==> config.mk <==
export PLATFORM = ihp-sg13g2
export DESIGN_NAME = timer_irq_ctrl
export DESIGN_NICKNAME = d
export VERILOG_FILES = /design/src/rtl/timer_pkg.sv /design/src/rtl/irq_pending_bit.sv /design/src/rtl/timer_irq_ctrl.sv
export SDC_FILE = /design/constraint.sdc
export NUM_CORES = 1
export LEC_CHECK = 0
export ABC_AREA = 1
export BUFFER_PORTS_ARGS = -buffer_cell sg13g2_buf_2
export CAP_MARGIN = 30
export CORE_MARGIN = 25
export CORE_UTILIZATION = 26
export DETAILED_ROUTE_END_ITERATION = 8
export PLACE_DENSITY_LB_ADDON = 0.3
export SLEW_MARGIN = 20
export SYNTH_ARGS = -nofsm -noshare
export SYNTH_HDL_FRONTEND = slang
export SYNTH_SLANG_ARGS = --single-unit
==> constraint.sdc <==
create_clock -name clk -period 1.2 [get_ports clk]
set_clock_uncertainty 0.05 [all_clocks]
set_input_delay 0.06 -clock clk [delete_from_list [all_inputs] [get_ports clk]]
set_output_delay 0.06 -clock clk [all_outputs]
set_load 0.02 [all_outputs]
==> src/rtl/timer_pkg.sv <==
// Shared definitions for the timer interrupt front-end: FSM state encoding
// and channel numbering used by timer_irq_ctrl and its sub-modules.
package timer_pkg;

  localparam int NUM_TIMER_CH = 2;
  localparam int CH0          = 0;
  localparam int CH1          = 1;

  typedef enum logic [1:0] {
    IDLE    = 2'd0,
    ACTIVE  = 2'd1,
    HOLDOFF = 2'd2
  } irq_state_e;

endpackage

==> src/rtl/irq_pending_bit.sv <==
// One interrupt channel: a sticky pending flop with W1C clear and an
// optional saturating counter of events that arrived while already pending.
// Optional feature macro: TIMER_IRQ_MISS_CNT_EN (miss counter present).
module irq_pending_bit
  import timer_pkg::*;
#(
  parameter int MISS_W = 8
) (
  input  logic              clk,
  input  logic              rst,
  input  logic              done,
  input  logic              clr,
  output logic              pending,
  output logic [MISS_W-1:0] miss_cnt
);

  // Pending flop: a new event beats a simultaneous clear so nothing is lost.
  always_ff @(posedge clk or posedge rst) begin
    if (rst) begin
      pending <= 1'b0;
    end else if (done) begin
      pending <= 1'b1;
    end else if (clr) begin
      pending <= 1'b0;
    end
  end

`ifdef TIMER_IRQ_MISS_CNT_EN
  // Miss counter: cleared with its pending bit, otherwise counts repeat events up to all-ones.
  always_ff @(posedge clk or posedge rst) begin
    if (rst) begin
      miss_cnt <= '0;
    end else if (clr) begin
      miss_cnt <= '0;
    end else if (done && pending && (miss_cnt != {MISS_W{1'b1}})) begin
      miss_cnt <= miss_cnt + MISS_W'(1);
    end
  end
`else
  assign miss_cnt = '0;
`endif

endmodule

==> src/rtl/timer_irq_ctrl.sv <==
// Interrupt front-end for the AXI4-lite timer: latches both channel done
// pulses into pending bits, masks them, and drives one level interrupt with
// a programmable quiet period after each service.
// Optional feature macro: TIMER_IRQ_MISS_CNT_EN (per-channel miss counters).
module timer_irq_ctrl
  import timer_pkg::*;
#(
  parameter int MISS_W    = 8,
  parameter int HOLDOFF_W = 16
) (
  input  logic                 clk,
  input  logic                 rst,
  input  logic                 i_cnt0_done,
  input  logic                 i_cnt1_done,
  input  logic [1:0]           i_irq_mask,
  input  logic [HOLDOFF_W-1:0] i_holdoff,
  input  logic                 i_clr_valid,
  input  logic [1:0]           i_clr_mask,
  output logic [1:0]           o_irq_pending,
  output logic [MISS_W-1:0]    o_miss_cnt0,
  output logic [MISS_W-1:0]    o_miss_cnt1,
  output logic                 o_irq
);

  logic [NUM_TIMER_CH-1:0] done_vec;
  logic [NUM_TIMER_CH-1:0] clr_vec;
  logic                    act;
  irq_state_e              state_q;
  irq_state_e              state_d;
  logic [HOLDOFF_W-1:0]    hold_q;
  logic [HOLDOFF_W-1:0]    hold_d;

  assign done_vec = {i_cnt1_done, i_cnt0_done};
  assign clr_vec  = i_clr_valid ? i_clr_mask : '0;

  irq_pending_bit #(.MISS_W(MISS_W)) u_ch0 (
    .clk      (clk),
    .rst      (rst),
    .done     (done_vec[CH0]),
    .clr      (clr_vec[CH0]),
    .pending  (o_irq_pending[CH0]),
    .miss_cnt (o_miss_cnt0)
  );

  irq_pending_bit #(.MISS_W(MISS_W)) u_ch1 (
    .clk      (clk),
    .rst      (rst),
    .done     (done_vec[CH1]),
    .clr      (clr_vec[CH1]),
    .pending  (o_irq_pending[CH1]),
    .miss_cnt (o_miss_cnt1)
  );

  assign act   = |(o_irq_pending & i_irq_mask);
  assign o_irq = (state_q == ACTIVE);

  // State and hold-off counter registers; reset abandons any quiet period.
  always_ff @(posedge clk or posedge rst) begin
    if (rst) begin
      state_q <= IDLE;
      hold_q  <= '0;
    end else begin
      state_q <= state_d;
      hold_q  <= hold_d;
    end
  end

  // Next-state: raise on any enabled pending bit, then sit quiet for i_holdoff cycles after it drops.
  always_comb begin
    state_d = state_q;
    hold_d  = hold_q;
    case (state_q)
      IDLE: begin
        if (act) begin
          state_d = ACTIVE;
        end
      end
      ACTIVE: begin
        if (!act) begin
          if (i_holdoff == '0) begin
            state_d = IDLE;
          end else begin
            state_d = HOLDOFF;
            hold_d  = i_holdoff;
          end
        end
      end
      HOLDOFF: begin
        if (hold_q <= HOLDOFF_W'(1)) begin
          state_d = IDLE;
          hold_d  = '0;
        end else begin
          hold_d = hold_q - HOLDOFF_W'(1);
        end
      end
      default: begin
        state_d = IDLE;
        hold_d  = '0;
      end
    endcase
  end

endmodule

==> results.yml <==
logic_synthesis:
  synth_cell_types: 26
  synth_common_cells: "37 x nor2_1, 29 x a21oi_1, 25 x nand2_1"
  synth_top_flop_cell: "dfrbpq_1"
  synth_top_area_frac: 0.3581
  netlist_top_cells_area: "dfrbpq_1 36%, nor2_1 9.8%, a21oi_1 9.6%"
  synth-seq-cells: 20
  yosysTopAreaCell: "dfrbpq_1"
  syn_inst: 229
  synth_warnings: 1
  synth-seq-area-share: 0.3581
  synth_area_sq_um: 2736
  yosysMostFrequentCell: "nor2_1"
  syn_avg_cell_area_sq_um: 11.95
grt:
  grt_start_max_net_pins: 9
  track_usage: 0.03578
  grt_pass1_wl_um: 9482
  use_metal3: 0.06112
  antenna_found_initial: 0
  grt_overflow: 0
  grt_util_metal4: 0.0007689
  grt_util_metal2: 0.08362
  first_global_vias: 1503
  top_usage_layer: "Metal2"
power:
  switching_share: 0.1792
  seqPwrFrac: 0.668
  p_per_area_nw_per_um2: 384.8
  p_leak_nw: 428.0
  ir_worst_vdd_mv: 5.020
  internal_power_mw: 1.038
  finalPower_mw: 1.265
  p_sw_uw: 226.8
  pwr-share-comb: 0.084
  p_clk_frac: 0.248
timing:
  fin_ws_ns: 0.08057
  fin_tns_setup_ns: 0
  drv_fanout: 0
  fmax_ghz: 0.8933
  hold_viol_final: 0
  tightest_slew_ns: 0.2271
  fin_crit_ns: 1.119
  slew_headroom: 0.9094
  post-route-period-util: 0.9329
  setup_viol: 0
  finalMaxSlewViolations: 0
clocking:
  clkSinkCount: 20
  h-tree-depth: 2
  clock_latency_ns: 0.19
  cts-root-buf: "buf_4"
  cts_tree: "done"
  cts_buffers: 5
  clockBufferDepth: 2
  clkTransAtPathRegs_ns: 0.04
detailed_routing:
  dr.pass1.iters: 4
  drt_iter0_drc: 55
  final_antenna_net_count: 0
  finalWirelength_um: 6201
  wl_per_cell_um: 22.07
  drc_errors: 0
  vias: 1481
  via_per_inst: 5.270
critical_path:
  cp.required_ns: 1.22
  crit_fanout: 5
  path_cells: "nor2_2, nand2_2, buf_1, nor4_1, nor2b_1, o21ai_1, a21oi_1"
  arrival_ns: 1.14
  critical_path_class: "reg -> reg"
  cp-start-kind: "flop"
  slowest_delay_ns: 0.22
  end_kind: "flop"
  crit_slowest_cell: "dfrbpq_1"
placed_design:
  globalplace.congestion: 0.4957
  dp_slack_ns: 0.06418
  place.port_buffers: 27
  hpwlAfterDp_um: 5084
flow_run:
  cap_violations: 0
die:
  die_y_um: 152.6
  rows: 26
  ios: 44
  die_w_um: 152.6
  num_tap_cells: 0
  initial_core_util: 0.2736
  die_area_sq_um: 23280
  floorplan.core_area_sq_um: 10000
finish:
  area_delta_synth_final_pct: 20.16
  layout-drive-gt1-share: 0.2918
  final_nets: 308
  antenna_cells: 0
worst_hold_path:
  hold_class: "in -> reg"
status:
  run_status: "finished clean"
==> kinds of logic after synthesis <==
| family | Yosys count | synth area share |
|---|---|---|
| DFF | 20 | 0.3581 |
| other | 1 | 0.002653 |
| and+or+nand+nor | 110 | 0.3468 |
| AOI/OAI and AO/OA | 42 | 0.1419 |
| xor gates and xnor gates | 2 | 0.01061 |
| buffers and inverters | 54 | 0.1399 |
==> cell usage in the layout, fill, tap and decap left out, drive strengths merged <==
master,synthesis,layout
buf,23,57
nor2,53,53
nand2,32,32
inv,31,31
a21oi,29,29
dfrbpq,20,20
tielo,1,16
o21ai,11,11
nand4,7,7
nor2b,6,6
nand3,4,4
nor3,4,4
dlygate4sd3,0,3
xnor2,2,2
a21o,2,2
nand3b,1,1
nor4,1,1
nand2b,1,1
and2,1,1
==> worst paths after layout <==
kind                                   startpoint  slack [ns]                      to  cells after the start
setup / recovery            hold_q[0]$_DFFE_PP0P_        0.08  hold_q[10]$_DFFE_PP0P_                      7
hold / removal                      i_irq_mask[0]       0.005  state_q[0]$_DFFE_PP0P_                      3
setup reg to reg            hold_q[0]$_DFFE_PP0P_        0.08  hold_q[10]$_DFFE_PP0P_                      7
hold reg to reg            state_q[1]$_DFFE_PP0P_        0.22  state_q[0]$_DFFE_PP0P_                      1
max in group asynchronous                     rst        0.71  hold_q[12]$_DFFE_PP0P_                      3
min in group asynchronous                     rst        0.17   hold_q[8]$_DFFE_PP0P_                      2
==> metal layers <==
layer | vias to the layer above | wire (um) | share of wire
Metal5 | - | 0 | 0
Metal3 | 20 | 2857 | 0.46
Metal2 | 650 | 3267 | 0.53
Metal4 | 0 | 76 | 0.012
Metal1 | 811 | - | -
==> state kept, by name, indices dropped and copies added, names as in the netlist <==
name / cells
hold_q: 16
u_ch1.pending: 1
state_q: 2
u_ch0.pending: 1
==> timing repair <==
item / 4_1_cts / 5_1_grt
setup buffers: 0 / 10
resized for setup: 0 / 15
hold buffers: 3 / 0
hold endpoints to repair: 3 / 0
endpoints found under the setup margin: 0 / 14
==> through the flow <==
step / hold slack (ns) / instances / utilization / instance area, sq um
2_1_floorplan: 0.1074 / 244 / - / 2845
3_3_place_gp: 0.1721 / 264 / 0.3039 / 3039
3_5_place_dp: 0.1734 / 264 / 0.3039 / 3039
4_1_cts: 0.0002028 / 272 / 0.3160 / 3161
5_1_grt: 0.007492 / 281 / 0.3287 / 3288
6_report: 0.005141 / 281 / 0.3287 / 3288
==> cell type report <==
type | count | area, sq um
clock buffers | 5 | 72.58
fillers | 704 | 6713
repair buffers | 55 | 529.8
multi-input cells | 154 | 1397
inverters | 31 | 188.7
tie cells | 16 | 116.1
flip-flops and latches | 20 | 983.4
==> power by group through the flow <==
| stage | Combinational [mW] | Sequential [mW] | Clock (mW) |
|---|---|---|---|
| finish | 0.106 | 0.846 | 0.314 |
| global route | 0.119 | 0.845 | 0.350 |
| CTS | 0.102 | 0.844 | 0.324 |
| detailed placement | 0.0958 | 0.853 | 0 |
| global placement | 0.0949 | 0.853 | 0 |
| floorplan | 0.0637 | 0.853 | 0 |
==> worst max-delay path, delay by kind of cell (launching register included) <==
kind / cells / cell delay (ns)
buf+inv: 1 / 0.10
simple gates: 4 / 0.48
flops: 1 / 0.22
compound gates: 2 / 0.16
(Power assumes the default switching activity.)
